<file path="src/rtl/ram_dump_uart_tx.sv">
// Reads WORDS 16-bit words from a synchronous RAM starting at address 0 and
// streams each one out as two 8N1 UART frames, high byte first.
module ram_dump_uart_tx #(
    parameter int CLKS_PER_BIT = 868,
    parameter int WORDS        = 64
) (
    input  logic        clk,
    input  logic        reset,
    input  logic        enable_ram_read,
    input  logic [15:0] data_from_ram,
    output logic [5:0]  address_to_ram,
    output logic        read_enable_to_ram,
    output logic        tx,
    output logic        busy,
    output logic        done
);

    localparam int          BAUD_W    = (CLKS_PER_BIT > 2) ? $clog2(CLKS_PER_BIT) : 1;
    localparam logic [BAUD_W-1:0] LAST_BAUD = BAUD_W'(CLKS_PER_BIT - 1);
    localparam logic [5:0]  LAST_ADDR = 6'(WORDS - 1);

    typedef enum logic [2:0] {
        IDLE,
        FETCH,
        CAPTURE,
        START,
        DATA,
        STOP,
        DONE
    } state_t;

    state_t              state_reg;
    logic                en_prev_reg;
    logic [BAUD_W-1:0]   baud_cnt_reg;
    logic [2:0]          bit_cnt_reg;
    logic                low_byte_reg;
    logic [15:0]         shift_reg;
    logic [5:0]          addr_reg;
    logic                rd_en_reg;
    logic                tx_reg;
    logic                busy_reg;
    logic                done_reg;
    logic                bit_done;

    assign bit_done           = (baud_cnt_reg == LAST_BAUD);
    assign address_to_ram     = addr_reg;
    assign read_enable_to_ram = rd_en_reg;
    assign tx                 = tx_reg;
    assign busy               = busy_reg;
    assign done               = done_reg;

    always_ff @(posedge clk or posedge reset) begin
        if (reset) begin
            state_reg    <= IDLE;
            en_prev_reg  <= 1'b0;
            baud_cnt_reg <= '0;
            bit_cnt_reg  <= '0;
            low_byte_reg <= 1'b0;
            shift_reg    <= '0;
            addr_reg     <= '0;
            rd_en_reg    <= 1'b0;
            tx_reg       <= 1'b1;
            busy_reg     <= 1'b0;
            done_reg     <= 1'b0;
        end else begin
            en_prev_reg <= enable_ram_read;
            rd_en_reg   <= 1'b0;
            case (state_reg)
                IDLE: begin
                    // Only a 0->1 transition starts a dump; a held level does not.
                    if (enable_ram_read && !en_prev_reg) begin
                        state_reg <= FETCH;
                        addr_reg  <= '0;
                        rd_en_reg <= 1'b1;
                        busy_reg  <= 1'b1;
                    end
                end
                FETCH: begin
                    state_reg <= CAPTURE;
                end
                CAPTURE: begin
                    shift_reg    <= data_from_ram;
                    low_byte_reg <= 1'b0;
                    baud_cnt_reg <= '0;
                    tx_reg       <= 1'b0;
                    state_reg    <= START;
                end
                START: begin
                    if (bit_done) begin
                        baud_cnt_reg     <= '0;
                        bit_cnt_reg      <= '0;
                        tx_reg           <= shift_reg[8];
                        shift_reg[15:8]  <= {1'b0, shift_reg[15:9]};
                        state_reg        <= DATA;
                    end else begin
                        baud_cnt_reg <= baud_cnt_reg + 1'b1;
                    end
                end
                DATA: begin
                    if (bit_done) begin
                        baud_cnt_reg <= '0;
                        if (bit_cnt_reg == 3'd7) begin
                            tx_reg    <= 1'b1;
                            state_reg <= STOP;
                        end else begin
                            tx_reg          <= shift_reg[8];
                            shift_reg[15:8] <= {1'b0, shift_reg[15:9]};
                            bit_cnt_reg     <= bit_cnt_reg + 3'd1;
                        end
                    end else begin
                        baud_cnt_reg <= baud_cnt_reg + 1'b1;
                    end
                end
                STOP: begin
                    if (bit_done) begin
                        baud_cnt_reg <= '0;
                        if (!low_byte_reg) begin
                            // Move the low byte into the transmit lane for the second frame.
                            low_byte_reg <= 1'b1;
                            shift_reg    <= {shift_reg[7:0], 8'h00};
                            tx_reg       <= 1'b0;
                            state_reg    <= START;
                        end else if (addr_reg == LAST_ADDR) begin
                            low_byte_reg <= 1'b0;
                            busy_reg     <= 1'b0;
                            done_reg     <= 1'b1;
                            state_reg    <= DONE;
                        end else begin
                            low_byte_reg <= 1'b0;
                            addr_reg     <= addr_reg + 6'd1;
                            rd_en_reg    <= 1'b1;
                            state_reg    <= FETCH;
                        end
                    end else begin
                        baud_cnt_reg <= baud_cnt_reg + 1'b1;
                    end
                end
                DONE: begin
                    if (!enable_ram_read) begin
                        done_reg  <= 1'b0;
                        state_reg <= IDLE;
                    end
                end
                default: begin
                    state_reg <= IDLE;
                end
            endcase
        end
    end

endmodule

</file>
<file path="config.mk">
export PLATFORM = asap7
export DESIGN_NAME = ram_dump_uart_tx
export DESIGN_NICKNAME = d
export VERILOG_FILES = /design/src/rtl/ram_dump_uart_tx.sv
export SDC_FILE = /design/constraint.sdc
export NUM_CORES = 1
export LEC_CHECK = 0
export ABC_CLOCK_PERIOD_IN_PS = 670
export BUFFER_PORTS_ARGS = -buffer_cell BUFx2_ASAP7_75t_R
export CORE_MARGIN = 1.5
export CORE_UTILIZATION = 50
export CORNER = WC
export CTS_BUF_LIST = BUFx4_ASAP7_75t_R
export CTS_CLUSTER_DIAMETER = 5
export DETAILED_ROUTE_END_ITERATION = 10
export GPL_TIMING_DRIVEN = 0
export PLACE_DENSITY = 0.67
export SKIP_LAST_GASP = 1
export SLEW_MARGIN = 25
export SYNTH_ARGS = -nofsm -noshare
export SYNTH_HDL_FRONTEND = slang
export SYNTH_SLANG_ARGS = --single-unit
</file>
<file path="constraint.sdc">
# times in ps, capacitances in fF
create_clock -name clk -period 670 [get_ports clk]
set_input_delay 100.5 -clock clk [delete_from_list [all_inputs] [get_ports clk]]
set_output_delay 100.5 -clock clk [all_outputs]
set_load 2 [all_outputs]
</file>
<file path="asap7_excerpts/config.mk">
# Excerpt of asap7/config.mk
# The design's config.mk overrides what is set with ?=.
export DONT_USE_CELLS          = *x1p*_ASAP7* *xp*_ASAP7*
export DONT_USE_CELLS          += SDF* ICG*
export PLACE_DENSITY ?= 0.60
export MIN_ROUTING_LAYER       ?= M2
export MIN_CLK_ROUTING_LAYER   ?= M4
export MAX_ROUTING_LAYER       ?= M7
</file>
<file path="asap7_excerpts/tech.lef">
# Excerpt of asap7/lef/asap7_tech_1x_201209.lef
LAYER M2
  TYPE ROUTING ;
  DIRECTION HORIZONTAL ;
  WIDTH 0.018 ;
  PITCH 0.045 0.036 ;
END M2
LAYER M3
  TYPE ROUTING ;
  DIRECTION VERTICAL ;
  PITCH 0.036 ;
  WIDTH 0.018 ;
END M3
LAYER M4
  TYPE ROUTING ;
  DIRECTION HORIZONTAL ;
  PITCH 0.048 ;
  WIDTH 0.024 ;
END M4
LAYER M5
  TYPE ROUTING ;
  DIRECTION VERTICAL ;
  PITCH 0.048 ;
  WIDTH 0.024 ;
END M5
LAYER M6
  TYPE ROUTING ;
  DIRECTION HORIZONTAL ;
  PITCH 0.064 ;
  WIDTH 0.032 ;
END M6
LAYER M7
  TYPE ROUTING ;
  DIRECTION VERTICAL ;
  PITCH 0.064 ;
  WIDTH 0.032 ;
  TYPE ROUTING ;
  DIRECTION VERTICAL ;
END M7
# Excerpt of asap7/lef/asap7sc7p5t_28_R_1x_220121a.lef
SITE asap7sc7p5t
  CLASS CORE ;
  SIZE 0.054 BY 0.270 ;
END asap7sc7p5t
</file>
<file path="asap7_excerpts/setRC.tcl">
# Excerpt of asap7/setRC.tcl
# kohm/um and fF/um, for estimates until the routed wires are extracted.
set_layer_rc -layer M2 -resistance 4.62311E-02 -capacitance 1.84542E-01
set_layer_rc -layer M3 -resistance 3.63251E-02 -capacitance 1.53955E-01
set_layer_rc -layer M4 -resistance 2.03083E-02 -capacitance 1.89434E-01
set_layer_rc -layer M5 -resistance 1.93005E-02 -capacitance 1.71593E-01
set_layer_rc -layer M6 -resistance 1.18619E-02 -capacitance 1.76146E-01
set_layer_rc -layer M7 -resistance 1.25311E-02 -capacitance 1.47030E-01
set_wire_rc -signal -resistance 3.23151E-02 -capacitance 1.73323E-01
set_wire_rc -clock -resistance 5.13971E-02 -capacitance 1.44549E-01
</file>
<file path="asap7_excerpts/cells.lib">
/* Excerpt of the cell library that the flow read, with its values unchanged. It holds, for a
   selection of cell families, the type with the most instances after synthesis (run 1). Some cells
   of the worst setup path after synthesis (run 1) are included. Some of that path's arcs have their
   delay table, in full. Of an arc's conditions, only those that set its delay on the path are kept.
   The other tables are samples, cut to their first index points. Units and nominal conditions, the
   same in each file, are given once. Other cells, attributes and tables are omitted. */
/* asap7/lib/NLDM/asap7sc7p5t_AO_RVT_SS_nldm_211120.lib.gz */
library (asap7sc7p5t_AO_RVT_SS_nldm_211120) {
  delay_model : table_lookup;
  capacitive_load_unit (1,ff);
  leakage_power_unit : "1pW";
  time_unit : "1ps";
  voltage_unit : "1V";
  nom_temperature : 100;
  nom_voltage : 0.63;
  operating_conditions (PVT_0P63V_100C) {
    process : 1;
    temperature : 100;
    voltage : 0.63;
  }
  lu_table_template (delay_template_7x7_x1) {
    variable_1 : input_net_transition;
    variable_2 : total_output_net_capacitance;
  }
  cell (AO21x1_ASAP7_75t_R) {
    area : 0.08748;
    leakage_power () {
      value : 1595.57;
    }
    pin (Y) {
      direction : output;
      function : "(A1 * A2) + (B)";
    }
    pin (A1) {
      direction : input;
      capacitance : 0.514506;
      rise_capacitance : 0.514506;
      fall_capacitance : 0.50706;
    }
    pin (A2) {
      direction : input;
      capacitance : 0.528252;
      rise_capacitance : 0.528014;
      fall_capacitance : 0.528252;
    }
    pin (B) {
      direction : input;
      capacitance : 0.529141;
      rise_capacitance : 0.525341;
      fall_capacitance : 0.529141;
    }
  }
  cell (AOI22x1_ASAP7_75t_R) {
    area : 0.1458;
    pin (Y) {
      direction : output;
      function : "(!A1 * !B1) + (!A1 * !B2) + (!A2 * !B1) + (!A2 * !B2)";
      timing () {
        related_pin : "B1";
        timing_sense : negative_unate;
        timing_type : combinational;
        when : "(!A1 * A2 * B2)";
        cell_rise (delay_template_7x7_x1) {
          index_1 ("5, 10, 20, 40, 80, 160, 320");
          index_2 ("0.72, 1.44, 2.88, 5.76, 11.52, 23.04, 46.08");
          values ( \
            "18.035, 22.641, 31.8014, 50.047, 86.5025, 159.339, 304.922", \
            "19.529, 24.1511, 33.3162, 51.5716, 88.0051, 160.867, 306.453", \
            "22.141, 26.7896, 35.9567, 54.2671, 90.6963, 163.615, 309.208", \
            "26.8379, 31.8662, 41.0859, 59.3682, 95.9309, 168.751, 314.319", \
            "33.1966, 39.2999, 50.3458, 69.6549, 106.224, 179.032, 324.694", \
            "41.3811, 49.3934, 62.8459, 86.4371, 126.414, 198.965, 344.865", \
            "52.4308, 62.7285, 80.1178, 109.982, 157.926, 239.971, 387.057" \
          );
        }
      }
    }
    pin (A1) {
      direction : input;
      capacitance : 0.987656;
      rise_capacitance : 0.987656;
      fall_capacitance : 0.974567;
    }
    pin (A2) {
      direction : input;
      capacitance : 1.12209;
      rise_capacitance : 1.12209;
      fall_capacitance : 1.12164;
    }
    pin (B1) {
      direction : input;
      capacitance : 0.901128;
      rise_capacitance : 0.901128;
      fall_capacitance : 0.89825;
    }
    pin (B2) {
      direction : input;
      capacitance : 1.03835;
      rise_capacitance : 1.02874;
      fall_capacitance : 1.03835;
    }
  }
}
/* asap7/lib/NLDM/asap7sc7p5t_INVBUF_RVT_SS_nldm_220122.lib.gz */
library (asap7sc7p5t_INVBUF_RVT_SS_nldm_211120) {
  lu_table_template (delay_template_7x7_x1) {
    variable_1 : input_net_transition;
    variable_2 : total_output_net_capacitance;
  }
  cell (BUFx6f_ASAP7_75t_R) {
    area : 0.1458;
    pin (Y) {
      direction : output;
      function : "A";
      timing () {
        related_pin : "A";
        timing_sense : positive_unate;
        timing_type : combinational;
        cell_fall (delay_template_7x7_x1) {
          index_1 ("5, 10, 20, 40, 80, 160, 320");
          index_2 ("2.88, 5.76, 11.52, 23.04, 46.08, 92.16, 184.32");
          values ( \
            "23.4347, 26.8166, 32.4494, 42.4492, 61.4884, 99.0754, 174.014", \
            "25.3251, 28.6431, 34.2268, 44.2316, 63.2571, 100.827, 175.808", \
            "28.8082, 32.1925, 37.8381, 47.8333, 66.8814, 104.484, 179.415", \
            "35.6888, 39.0962, 44.7122, 54.6717, 73.7153, 111.175, 186.126", \
            "45.8207, 49.4843, 55.4354, 65.6246, 84.6795, 122.125, 197.015", \
            "59.1864, 63.2342, 69.599, 80.1976, 99.4632, 136.81, 211.456", \
            "76.2117, 80.7925, 87.8708, 99.0524, 118.571, 156.154, 230.7" \
          );
        }
      }
    }
    pin (A) {
      direction : input;
      capacitance : 1.11924;
      rise_capacitance : 1.11924;
      fall_capacitance : 1.11802;
    }
  }
  cell (INVx1_ASAP7_75t_R) {
    area : 0.04374;
    leakage_power () {
      value : 707.158;
    }
    pin (Y) {
      direction : output;
      function : "!A";
    }
    pin (A) {
      direction : input;
      capacitance : 0.578766;
      rise_capacitance : 0.578766;
      fall_capacitance : 0.578112;
    }
  }
}
/* asap7/lib/NLDM/asap7sc7p5t_SEQ_RVT_SS_nldm_220123.lib */
library (asap7sc7p5t_SEQ_RVT_SS_nldm_220123) {
  power_lut_template (passive_power_template_7x1) {
    variable_1 : input_transition_time;
  }
  cell (DFFASRHQNx1_ASAP7_75t_R) {
    area : 0.37908;
    leakage_power () {
      value : 4004.39;
    }
    pin (QN) {
      direction : output;
      function : "IQN";
    }
    pin (CLK) {
      direction : input;
      capacitance : 0.433982;
      rise_capacitance : 0.433982;
      fall_capacitance : 0.433396;
      internal_power () {
        when : "(!D * !RESETN * !SETN * !QN)";
        rise_power (passive_power_template_7x1) {
          index_1 ("5, 10, 20");
          values ( \
            "0.212268, 0.210696, 0.208206" \
          );
        }
      }
    }
    pin (D) {
      direction : input;
      capacitance : 0.527811;
      rise_capacitance : 0.527811;
      fall_capacitance : 0.521693;
    }
    pin (RESETN) {
      direction : input;
      capacitance : 0.704025;
      rise_capacitance : 0.704025;
      fall_capacitance : 0.701066;
    }
    pin (SETN) {
      direction : input;
      capacitance : 1.02641;
      rise_capacitance : 1.02641;
      fall_capacitance : 1.0259;
    }
    ff (IQN,IQNN) {
      clear : "!SETN";
      clocked_on : "CLK";
      next_state : "!D";
      preset : "!RESETN";
    }
  }
}
/* asap7/lib/NLDM/asap7sc7p5t_SIMPLE_RVT_SS_nldm_211120.lib.gz */
library (asap7sc7p5t_SIMPLE_RVT_SS_nldm_211120) {
  lu_table_template (delay_template_7x7_x1) {
    variable_1 : input_net_transition;
    variable_2 : total_output_net_capacitance;
  }
  cell (AND3x1_ASAP7_75t_R) {
    area : 0.08748;
    leakage_power () {
      value : 1507.8;
    }
    pin (Y) {
      direction : output;
      function : "(A * B * C)";
    }
    pin (A) {
      direction : input;
      capacitance : 0.548668;
      rise_capacitance : 0.547046;
      fall_capacitance : 0.548668;
    }
    pin (B) {
      direction : input;
      capacitance : 0.511133;
      rise_capacitance : 0.511133;
      fall_capacitance : 0.501984;
    }
    pin (C) {
      direction : input;
      capacitance : 0.510343;
      rise_capacitance : 0.510343;
      fall_capacitance : 0.499426;
    }
  }
  cell (OR3x1_ASAP7_75t_R) {
    area : 0.08748;
    pin (Y) {
      direction : output;
      function : "(A) + (B) + (C)";
      timing () {
        related_pin : "C";
        timing_sense : positive_unate;
        timing_type : combinational;
        cell_fall (delay_template_7x7_x1) {
          index_1 ("5, 10, 20, 40, 80, 160, 320");
          index_2 ("0.72, 1.44, 2.88, 5.76, 11.52, 23.04, 46.08");
          values ( \
            "43.1336, 48.6578, 57.6897, 73.1781, 101.795, 157.706, 269.092", \
            "44.2832, 49.8127, 58.8612, 74.3498, 102.966, 158.86, 270.26", \
            "46.2898, 51.8108, 60.8392, 76.32, 104.954, 160.882, 272.265", \
            "49.9615, 55.4759, 64.4735, 79.9924, 108.598, 164.506, 275.89", \
            "55.8616, 61.5917, 70.8082, 86.4769, 115.17, 171.063, 282.463", \
            "63.9555, 70.0792, 79.7669, 95.8531, 124.937, 181.136, 292.48", \
            "75.9836, 82.5547, 92.858, 109.67, 139.301, 195.703, 307.468" \
          );
        }
      }
    }
    pin (A) {
      direction : input;
      capacitance : 0.549179;
      rise_capacitance : 0.549179;
      fall_capacitance : 0.548439;
    }
    pin (B) {
      direction : input;
      capacitance : 0.510903;
      rise_capacitance : 0.504309;
      fall_capacitance : 0.510903;
    }
    pin (C) {
      direction : input;
      capacitance : 0.511424;
      rise_capacitance : 0.50249;
      fall_capacitance : 0.511424;
    }
  }
}
</file>
# Use of the excerpt's cells after synthesis (run 1)
# synth_cell_usage
cell,n,area_um2
DFFASRHQNx1,44,16.680
INVx1,40,1.750
AND3x1,25,2.187
AO21x1,25,2.187
OR3x1,18,1.575
BUFx6f,2,0.292
AOI22x1,1,0.146
types not in the excerpt (27),117,12.539
total,272,37.354

# Cell delays on the worst setup path before layout (run 1)
# OpenSTA, ideal clock, no wires.
# synth_path_start
path_kind,flip-flop to flip-flop
launch_clk_at_ps,0.0
# synth_path_arcs
cell,pins,edge_in_out,in_slew_ps,load_fF,cell_delay_ps,t_out_ps
DFFASRHQNx1,CLK -> QN,rise -> fall,0.0,3.22,104.5,104.5
OR3x1,A -> Y,fall -> fall,63.3,0.98,56.4,160.8
OR5x1,E -> Y,fall -> fall,22.7,2.15,86.7,247.5
BUFx6f,A -> Y,fall -> fall,41.5,4.98,38.6,286.1
OR3x1,C -> Y,fall -> fall,16.5,2.27,56.3,342.4
OR3x1,C -> Y,fall -> fall,34.1,0.90,50.2,392.6
AOI22x1,B1 -> Y,fall -> rise,22.2,0.53,21.4,414.0
# synth_capture
arrival_ps,414.0
required_time_ps,631.5
slack_ps,217.5

==> metrics.csv, run 1 <==
metric,value,unit
slowest_stage,DFFASRHQNx1,
final_util,61.7,%
mostFrequentLayoutCells,"44 x DFFASRHQNx1, 44 x TIEHIx1, 39 x INVx1, 37 x BUFx2",
largest_reg_flops,16,
synthDistinctLibCells,34,
cts_buffers,5,
hold_buffers,0,
syn_avg_cell_area,0.137,um2
r2r_end,bit_cnt_reg[2]$_DFFE_PP0P_,
swShare,38.9,%
clockBufferDepth,2,
worstHoldStart,enable_ram_read,
regArea,16.7,um2
hold_end,en_prev_reg$_DFF_PP0_,
cts.sinks,44,
path_cells,"OR3x1, OR5x1, BUFx6f, OR3x1, OR3x1, AOI22x1",
wirelength,707,um
maxCapViolCount,0,
postCtsSetupBuffers,0,
multi_input_area,17.7,um2
power.switching,0.118,mW
layout_min_cycle_time,495,ps
drcViolationCount,0,
row_count,31,
synth-seq-cells,44,
critPathLaunchType,flop,
cts_max_level,2,
cts_tree,built,
combinationalPowerShare,57.1,%
wl_per_cell,1.70,um
m3_usage,13.2,%
first_global_vias,2509,
worstReg2RegStart,baud_cnt_reg[5]$_DFFE_PP0P_,
grt-ovfl-total,0,
gp_congestion,0.525,
worstPathMaxFanout,10,
die_area,136,um2
syn_area,37.4,um2
io_buffers,28,
die_y,11.6,um
p_per_area,6820,nW/um2
finalSetupViolCount,0,
antenna_cells,0,
power_frac_clock,10.4,%
slew_viol_final,0,
power.share.sequential,32.5,%
hold_viol_final,0,
drt_iter0_drc,70,
grtUsagem2,14.6,%
outcome,"complete, no violations",
fill_cells,440,
grtUsageTotal,6.52,%
hpwl,553,um
layout-drive-gt1-share,28.3,%
ys_warn_count,1,
power,0.302,mW
start_util,52.0,%
vdd_ir_drop_max,1.65,mV
worstMarginPinSlew,111,ps
cellLeakagePower,421,nW
root_buffer,BUFx4,
cp_common_cell,OR3x1,
r2r_cells,6,
hold_class,primary input to flop,
path_clk_slew,40,ps
path_class,flop to flop,
grt-busiest-layer,M2,
fp.dieW,11.6,um
crit_family,simple AND/OR/NAND/NOR gates,
insertion_delay,83,ps
place_area,43.6,um2
grt_first_pass_wirelength,1160,um
internal-power,0.185,mW
antenna_left,0,
io_pins,29,
drtPass1Iterations,3,
rrSetupSlack,175,ps
rsz0062_at_grt,no,
fmax,2.02,GHz
slew_headroom,65.4,%
grtUsagem4,1.44,%
endpoint_kind,flop,
min_path_cells,1,
path_buf_inv,1,
vias,2704,
cp.arrival,545,ps
syn-instance-count,272,
area_growth,18.7,%
yosysSeqAreaShare,44.7,%
final_nets,371,
cpPeakStageDelay,123,ps
crit_required,721,ps
ctsResizeCount,0,
grt_max_degree,23,
routed_via_density,6.52,
fin_area,44.3,um2
period_share,73.8,%
fin_skew,6.57,ps
fin_setup_tns,0,ps
placeableCoreArea,71.9,um2
[area by class of cell]
| cell class | count | area share [%] |
|---|---|---|
| Multi-Input combinational cell | 173 | 39.9 |
| Sequential cell | 44 | 37.6 |
| Timing Repair Buffer | 30 | 5.79 |
| Tie cell | 44 | 4.34 |
| Tap cell | 62 | 4.08 |
| Inverter | 40 | 4.01 |
| Buffer | 14 | 2.73 |
| Clock buffer | 5 | 1.15 |
| Clock inverter | 3 | 0.427 |
[Yosys cell counts]
master       number  area share [%]
AND5x1            1            0.31
OR4x1             4             1.1
XNOR2x2           1            0.43
AND3x1           25             5.9
AOI21x1           6             1.9
OR2x2             5             1.2
XOR2x2            4             1.7
BUFx6f            2            0.78
AO22x1            1            0.35
OR2x4             2            0.62
INVx1            40             4.7
NAND2x1           7             1.6
AND4x1            1            0.27
OAI22x1           2            0.78
OA21x2           17             4.6
NAND3x1           2            0.86
BUFx3             3            0.70
AO21x1           25             5.9
NOR3x1            2            0.86
OR3x1            18             4.2
DFFASRHQNx1      44              45
AND2x2           15             3.5
OA211x2           1            0.31
OA22x2            1            0.39
TIEHIx1           1            0.12
AO221x1           9             3.5
AOI211x1          1            0.47
OAI21x1           3            0.94
BUFx2             9             1.8
OR4x2             1            0.31
AOI22x1           1            0.39
AO32x1            4             1.2
NOR2x1            9             2.1
OR5x1             5             1.6
[layer usage]
metal	wire, um	up-vias
M7	0	-
M6	0	0
M5	40	0
M4	48	32
M3	346	135
M2	272	1480
M1	-	1057
[through the flow]
step                worst slack [ps]  instances  hold WS, ps
finish                           175        415         20.2
global route                     166        415         17.1
CTS                              179        415         19.7
detailed placement               187        407         88.8
global placement                 191        405         88.7
floorplan                        217        315         81.6
[kinds of logic after synthesis]
group                  share of synthesized area [%]
AO/OA/AOI/OAI                                   20.8
XOR/XNOR                                        2.15
buffers and inverters                           7.92
flip-flops                                      44.7
other                                          0.117
AND/OR/NAND/NOR                                 24.4
[worst max-delay path by stage]
stage / startpoint / end / cells after the start
2_1_floorplan: baud_cnt_reg[5]$_DFFE_PP0P_ / bit_cnt_reg[2]$_DFFE_PP0P_ / 6
3_3_place_gp: baud_cnt_reg[5]$_DFFE_PP0P_ / bit_cnt_reg[2]$_DFFE_PP0P_ / 6
3_5_place_dp: baud_cnt_reg[5]$_DFFE_PP0P_ / bit_cnt_reg[2]$_DFFE_PP0P_ / 6
4_1_cts: baud_cnt_reg[5]$_DFFE_PP0P_ / bit_cnt_reg[2]$_DFFE_PP0P_ / 6
5_1_grt: baud_cnt_reg[5]$_DFFE_PP0P_ / bit_cnt_reg[2]$_DFFE_PP0P_ / 6
6_report: baud_cnt_reg[5]$_DFFE_PP0P_ / bit_cnt_reg[2]$_DFFE_PP0P_ / 6
[power by group through the flow]
stage / sequential [mW] / combinational [mW] / clock (mW)
2_1_floorplan: 0.0980 / 0.150 / 0
3_3_place_gp: 0.0997 / 0.171 / 0
3_5_place_dp: 0.100 / 0.173 / 0
4_1_cts: 0.0984 / 0.173 / 0.0319
5_1_grt: 0.100 / 0.183 / 0.0337
6_report: 0.0983 / 0.173 / 0.0313
[worst reg2reg max path, stage by stage, from the launching register on]
cell         delay, ps
DFFASRHQNx1        123
OR3x1               63
OR5x1               96
BUFx6f              45
OR3x1               59
OR3x1               52
AOI22x1             25
Note: power is estimated with default switching activity, not from simulation.
==> run 2, diff against run 1 <==
--- a/config.mk
+++ b/config.mk
@@ -5,7 +5,7 @@
 export SDC_FILE = /design/constraint.sdc
 export NUM_CORES = 1
 export LEC_CHECK = 0
-export ABC_CLOCK_PERIOD_IN_PS = 670
+export ABC_CLOCK_PERIOD_IN_PS = 430
 export BUFFER_PORTS_ARGS = -buffer_cell BUFx2_ASAP7_75t_R
 export CORE_MARGIN = 1.5
 export CORE_UTILIZATION = 50
@@ -14,7 +14,7 @@
 export CTS_CLUSTER_DIAMETER = 5
 export DETAILED_ROUTE_END_ITERATION = 10
 export GPL_TIMING_DRIVEN = 0
-export PLACE_DENSITY = 0.67
+export PLACE_DENSITY = 0.7
 export SKIP_LAST_GASP = 1
 export SLEW_MARGIN = 25
 export SYNTH_ARGS = -nofsm -noshare
==> constraint.sdc (replaced) <==
# times in ps, capacitances in fF
create_clock -name clk -period 430 [get_ports clk]
set_input_delay 64.5 -clock clk [delete_from_list [all_inputs] [get_ports clk]]
set_output_delay 64.5 -clock clk [all_outputs]
set_load 2 [all_outputs]
==> run 2 against run 1 <==
  * The flow now finishes with violations (negative setup slack)
  * Critical path depth grew 1
  * Count of clock-buffer cells in the layout rose by 2
  * Via count increased by 4.9%
  * First-iteration DRC count rose by 34%
  * Register-to-register slack worse by 200 ps
  * Clock power increased by 67%
  * Sequential cell count did not move
  * Combinational power grew 71%
  * Non-clock buffer count increased by 30
  * Clock skew decreased by 0.94 ps
  * Routed wire length is 4.1% higher
  * Critical endpoint is now address_to_ram[5]$_DFFE_PP0P_
==> metrics.csv, run 2 (synthesis results as in run 1) <==
metric,value,unit
outcome,"complete, but fails checks",
violations,negative setup slack,
path_cells,"OR3x1, OR5x1, BUFx2, OA22x2, BUFx3, OA21x2, NOR2x1",
worstMarginPinSlew,93.9,ps
grtUsageTotal,6.66,%
die_area,136,um2
final_util,65.6,%
cts_buffers,5,
drcViolationCount,0,
first_global_vias,2575,
crit_start,baud_cnt_reg[5]$_DFFE_PP0P_,
crit_family,simple AND/OR/NAND/NOR gates,
hold_viol_final,0,
worstReg2RegStart,baud_cnt_reg[5]$_DFFE_PP0P_,
period_share,105,%
critPathLaunchType,flop,
vdd_ir_drop_max,2.81,mV
cellLeakagePower,475,nW
cts_tree,built,
layout_min_cycle_time,453,ps
slowest_stage,DFFASRHQNx1,
fill_cells,399,
clockBufferDepth,2,
fmax,2.21,GHz
routed_via_density,6.37,
rsz0062_at_grt,yes,
setup_ws,-22.7,ps
layout_commonest_cell,BUFx2,
path_clk_slew,37,ps
cts.sinks,44,
start_util,52.0,%
placeableCoreArea,71.9,um2
grt-ovfl-total,0,
area_growth,26.1,%
grt_max_degree,24,
drtPass1Iterations,3,
io_pins,29,
place_ws,-45.2,ps
io_buffers,28,
worstPathMaxFanout,7,
path_class,flop to flop,
crit_required,485,ps
insertion_delay,82,ps
cp-endpoint,address_to_ram[5]$_DFFE_PP0P_,
wl_per_cell,1.65,um
slew_viol_final,0,
antenna_cells,0,
place_inst,407,
die_y,11.6,um
antenna_left,0,
slew_headroom,70.7,%
cp.arrival,507,ps
fin_cells,445,
root_buffer,BUFx4,
cpPeakStageDelay,105,ps
mostFrequentLayoutCells,"57 x BUFx2, 44 x DFFASRHQNx1, 44 x TIEHIx1, 38 x INVx1",
maxCapViolCount,0,
fin_skew,5.63,ps
fin_setup_tns,-217,ps
rrSetupSlack,-23,ps
r2r_cells,7,
drt_iter0_drc,94,
path_depth,7,
fp.dieW,11.6,um
grt_first_pass_wirelength,1200,um
hold_class,primary input to asynchronous set/reset pin,
row_count,31,
hpwl,538,um
largest_reg_flops,16,
vias,2836,
endpoint_kind,flop,
layout-drive-gt1-share,34.7,%
final_nets,401,
finalSetupViolCount,16,
cts_max_level,2,
power,0.497,mW
r2r_end,address_to_ram[5]$_DFFE_PP0P_,
path_buf_inv,2,
wirelength,736,um
p_per_area,10600,nW/um2
gp_congestion,0.562,
## run 2: cell count changes in the layout (fill, tap and decap cells not counted), sizes merged
cell  previous run  this run
BUF             49        81
INV             43        41
## run 2: worst min-delay path, cell delays in order
cell and delay (ps):
BUFx2 26, INVx3 11, BUFx16f 30
## run 2: through the flow
| stage | instance area (um2) | hold slack (ps) |
|---|---|---|
| floorplan | 39.3 | 45.6 |
| global placement | 43.2 | 78.3 |
| detailed placement | 43.8 | 79.2 |
| CTS | 45.8 | 10.7 |
| global route | 47.1 | 7.75 |
| finish | 47.1 | 10.7 |
## run 2: final cells by class
class	count	area, um2	share of cell area (%)
clock inverters	1	0.0583	0.124
multi-input cells	173	18.0	38.1
well taps	62	1.81	3.84
inverters	40	1.79	3.81
tie cells	44	1.92	4.09
clock buffers	7	0.714	1.52
flip-flops and latches	44	16.7	35.4
repair buffers	61	4.99	10.6
plain buffers	13	1.18	2.51
## run 2: how the worst min path moves through the flow
stage / end / slack (ps) / depth (start not counted)
finish: shift_reg[15]$_DFFE_PP0P_ / 11 / 3
global route: en_prev_reg$_DFF_PP0_ / 8 / 2
CTS: en_prev_reg$_DFF_PP0_ / 11 / 2
detailed placement: en_prev_reg$_DFF_PP0_ / 79 / 1
global placement: en_prev_reg$_DFF_PP0_ / 78 / 1
floorplan: en_prev_reg$_DFF_PP0_ / 46 / 0
## run 2: timing repair
action                     4_1_cts  5_1_grt
hold endpoints to repair         1        0
hold buffers                     1        0
resized for setup                2        8
pin swaps                        8        9
setup endpoints to repair       32       33
setup buffers                   17       13
## run 2: routing by layer
metal	share of wire, %	routed length [um]	vias up	track usage (%)
M7	0	0	-	0
M6	0	0	0	0
M5	4.9	36	0	2.18
M4	8.4	62	25	1.91
M3	48	351	149	13.0
M2	39	285	1545	15.5
M1	-	-	1117	-
## run 2: power breakdown
group	switching, mW	internal [mW]	leakage [nW]
Combinational	0.141	0.154	367
Clock	0.0290	0.0234	12.3
Sequential	0.0186	0.131	96.3
Total	0.189	0.308	475
==> run 3, diff against run 2 <==
--- a/config.mk
+++ b/config.mk
@@ -15,6 +15,7 @@
 export DETAILED_ROUTE_END_ITERATION = 10
 export GPL_TIMING_DRIVEN = 0
 export PLACE_DENSITY = 0.7
+export SETUP_SLACK_MARGIN = 2.0
 export SKIP_LAST_GASP = 1
 export SLEW_MARGIN = 25
 export SYNTH_ARGS = -nofsm -noshare
==> run 3 against run 2 <==
  * The flow still finishes with violations (negative setup slack)
  * Final cell count shrank 0.22%
  * Critical path depth shrank 1
  * Sequential share of layout area is essentially flat
  * Core utilization grew 0.081 points
  * Sequential cell count is the same
  * Register-to-register slack is essentially flat
  * Clock skew grew 0.27 ps
  * Worst setup slack gained 0.18 ps
  * Via count grew 1.1%
  * First-iteration DRC count shrank 40%
  * Cell area grew 0.12%
  * Maximum frequency is essentially flat
  * Critical endpoint is now bit_cnt_reg[2]$_DFFE_PP0P_
==> metrics.csv, run 3 (synthesis results as in run 1) <==
metric,value,unit
slew_headroom,71.7,%
drcViolationCount,0,
vias,2867,
area_growth,26.3,%
crit_family,simple AND/OR/NAND/NOR gates,
path_buf_inv,1,
path_cells,"OR3x1, OR5x1, BUFx6f, OR3x1, OR3x1, AOI22x1",
grt_max_degree,24,
crit_required,480,ps
cp-endpoint,bit_cnt_reg[2]$_DFFE_PP0P_,
critPathLaunchType,flop,
layout_min_cycle_time,453,ps
hold_class,primary input to asynchronous set/reset pin,
drt_iter0_drc,56,
cpPeakStageDelay,103,ps
layout_commonest_cell,BUFx2,
rrSetupSlack,-23,ps
fin_setup_tns,-82.2,ps
cp_common_cell,OR3x1,
clockBufferDepth,2,
root_buffer,BUFx4,
grt-ovfl-total,0,
start_util,52.0,%
io_pins,29,
mostFrequentLayoutCells,"58 x BUFx2, 44 x DFFASRHQNx1, 44 x TIEHIx1, 38 x INVx1, 25 x AO21x1",
path_class,flop to flop,
final_nets,400,
hpwl,541,um
maxUsedRoutingLayer,M5,
routed_via_density,6.46,
place_inst,407,
slowest_stage,DFFASRHQNx1,
r2r_end,bit_cnt_reg[2]$_DFFE_PP0P_,
worstMarginPinSlew,90.4,ps
fmax,2.21,GHz
grtUsageTotal,6.69,%
fp.dieW,11.6,um
path_clk_slew,38,ps
io_buffers,28,
cts.sinks,44,
p_per_area,10700,nW/um2
slew_viol_final,0,
violations,negative setup slack,
row_count,31,
drtPass1Iterations,3,
setup_ws,-22.6,ps
worstPathMaxFanout,8,
maxCapViolCount,0,
hold_viol_final,0,
fill_cells,392,
antenna_cells,0,
drt-m2-wl,290,um
path_depth,6,
wl_per_cell,1.68,um
r2r_cells,6,
die_area,136,um2
die_y,11.6,um
crit_start,baud_cnt_reg[5]$_DFFE_PP0P_,
outcome,"complete, but fails checks",
antenna_left,0,
cellLeakagePower,472,nW
placeableCoreArea,71.9,um2
cts_max_level,2,
cp.arrival,503,ps
period_share,105,%
insertion_delay,82,ps
first_global_vias,2540,
fin_cells,444,
endpoint_kind,flop,
cts_tree,built,
vdd_ir_drop_max,3.09,mV
grt_first_pass_wirelength,1200,um
largest_reg_flops,16,
worstReg2RegStart,baud_cnt_reg[5]$_DFFE_PP0P_,
wl_m4,58,um
cts_buffers,5,
layout-drive-gt1-share,34.8,%
rsz0062_at_grt,yes,
fin_skew,5.90,ps
wirelength,748,um
finalSetupViolCount,8,
m3_length,364,um
gp_congestion,0.561,
-- run 3: changes by cell type in the layout (fill, tap and decap cells not counted), sizes merged --
cell  before  now
BUF       81   80
-- run 3: stage by stage --
| stage | area [um2] | power (mW) | worst slack (ps) | hold WS (ps) | utilization [%] |
|---|---|---|---|---|---|
| finish | 47.2 | 0.505 | -22.6 | 7.24 | 65.6 |
| global route | 47.2 | 0.527 | -23.3 | 6.74 | 65.6 |
| CTS | 45.7 | 0.483 | -18.9 | 8.15 | 63.5 |
| detailed placement | 43.7 | 0.428 | -43.6 | 79.1 | 60.8 |
| global placement | 43.2 | 0.424 | -45.6 | 78.3 | 60.1 |
| floorplan | 39.3 | 0.389 | -19.9 | 45.6 | - |
-- run 3: worst min path at each step --
| stage | start | endpoint | slack [ps] |
|---|---|---|---|
| after CTS | reset | tx$_DFFE_PP1P_ | 8 |
| after detailed placement | enable_ram_read | en_prev_reg$_DFF_PP0_ | 79 |
| after global routing | enable_ram_read | en_prev_reg$_DFF_PP0_ | 7 |
| final | reset | tx$_DFFE_PP1P_ | 7 |
| after floorplan | enable_ram_read | en_prev_reg$_DFF_PP0_ | 46 |
| after global placement | enable_ram_read | en_prev_reg$_DFF_PP0_ | 78 |
-- run 3: report_power, final --
part | switching, mW | internal (mW) | leakage (nW)
combinational | 0.145 | 0.158 | 363
clock | 0.0291 | 0.0234 | 12.3
sequential | 0.0190 | 0.131 | 96.3
-- run 3: timing repair --
item                                    4_1_cts  5_1_grt
hold buffers                                  1        0
pin swaps                                     6       11
cloned                                        0        1
hold endpoints to repair                      1        0
endpoints found under the setup margin       32       30
setup buffers                                16       13
gates resized for setup                       3        9
-- run 3: tightest hold or removal path: cells and delay by family --
family                 cells  cell delay [ps]
buffers and inverters      3               66
-- run 3: final cells by class --
class	instances	area, um2	share of cell area, %
multi-input combinational	173	18.0	38.2
buffer	12	1.20	2.53
clock inverter	1	0.0583	0.124
tap	62	1.81	3.83
inverter	40	1.79	3.80
clock buffer	7	0.714	1.51
timing repair buffer	61	4.96	10.5
tie	44	1.92	4.08
sequential	44	16.7	35.4
-- run 3: layer usage --
| metal | track usage, % | vias up |
|---|---|---|
| M4 | 2.09 | 24 |
| M3 | 13.3 | 152 |
| M1 | - | 1115 |
| M2 | 15.1 | 1576 |
| M5 | 2.15 | 0 |
| M7 | 0 | - |
| M6 | 0 | 0 |
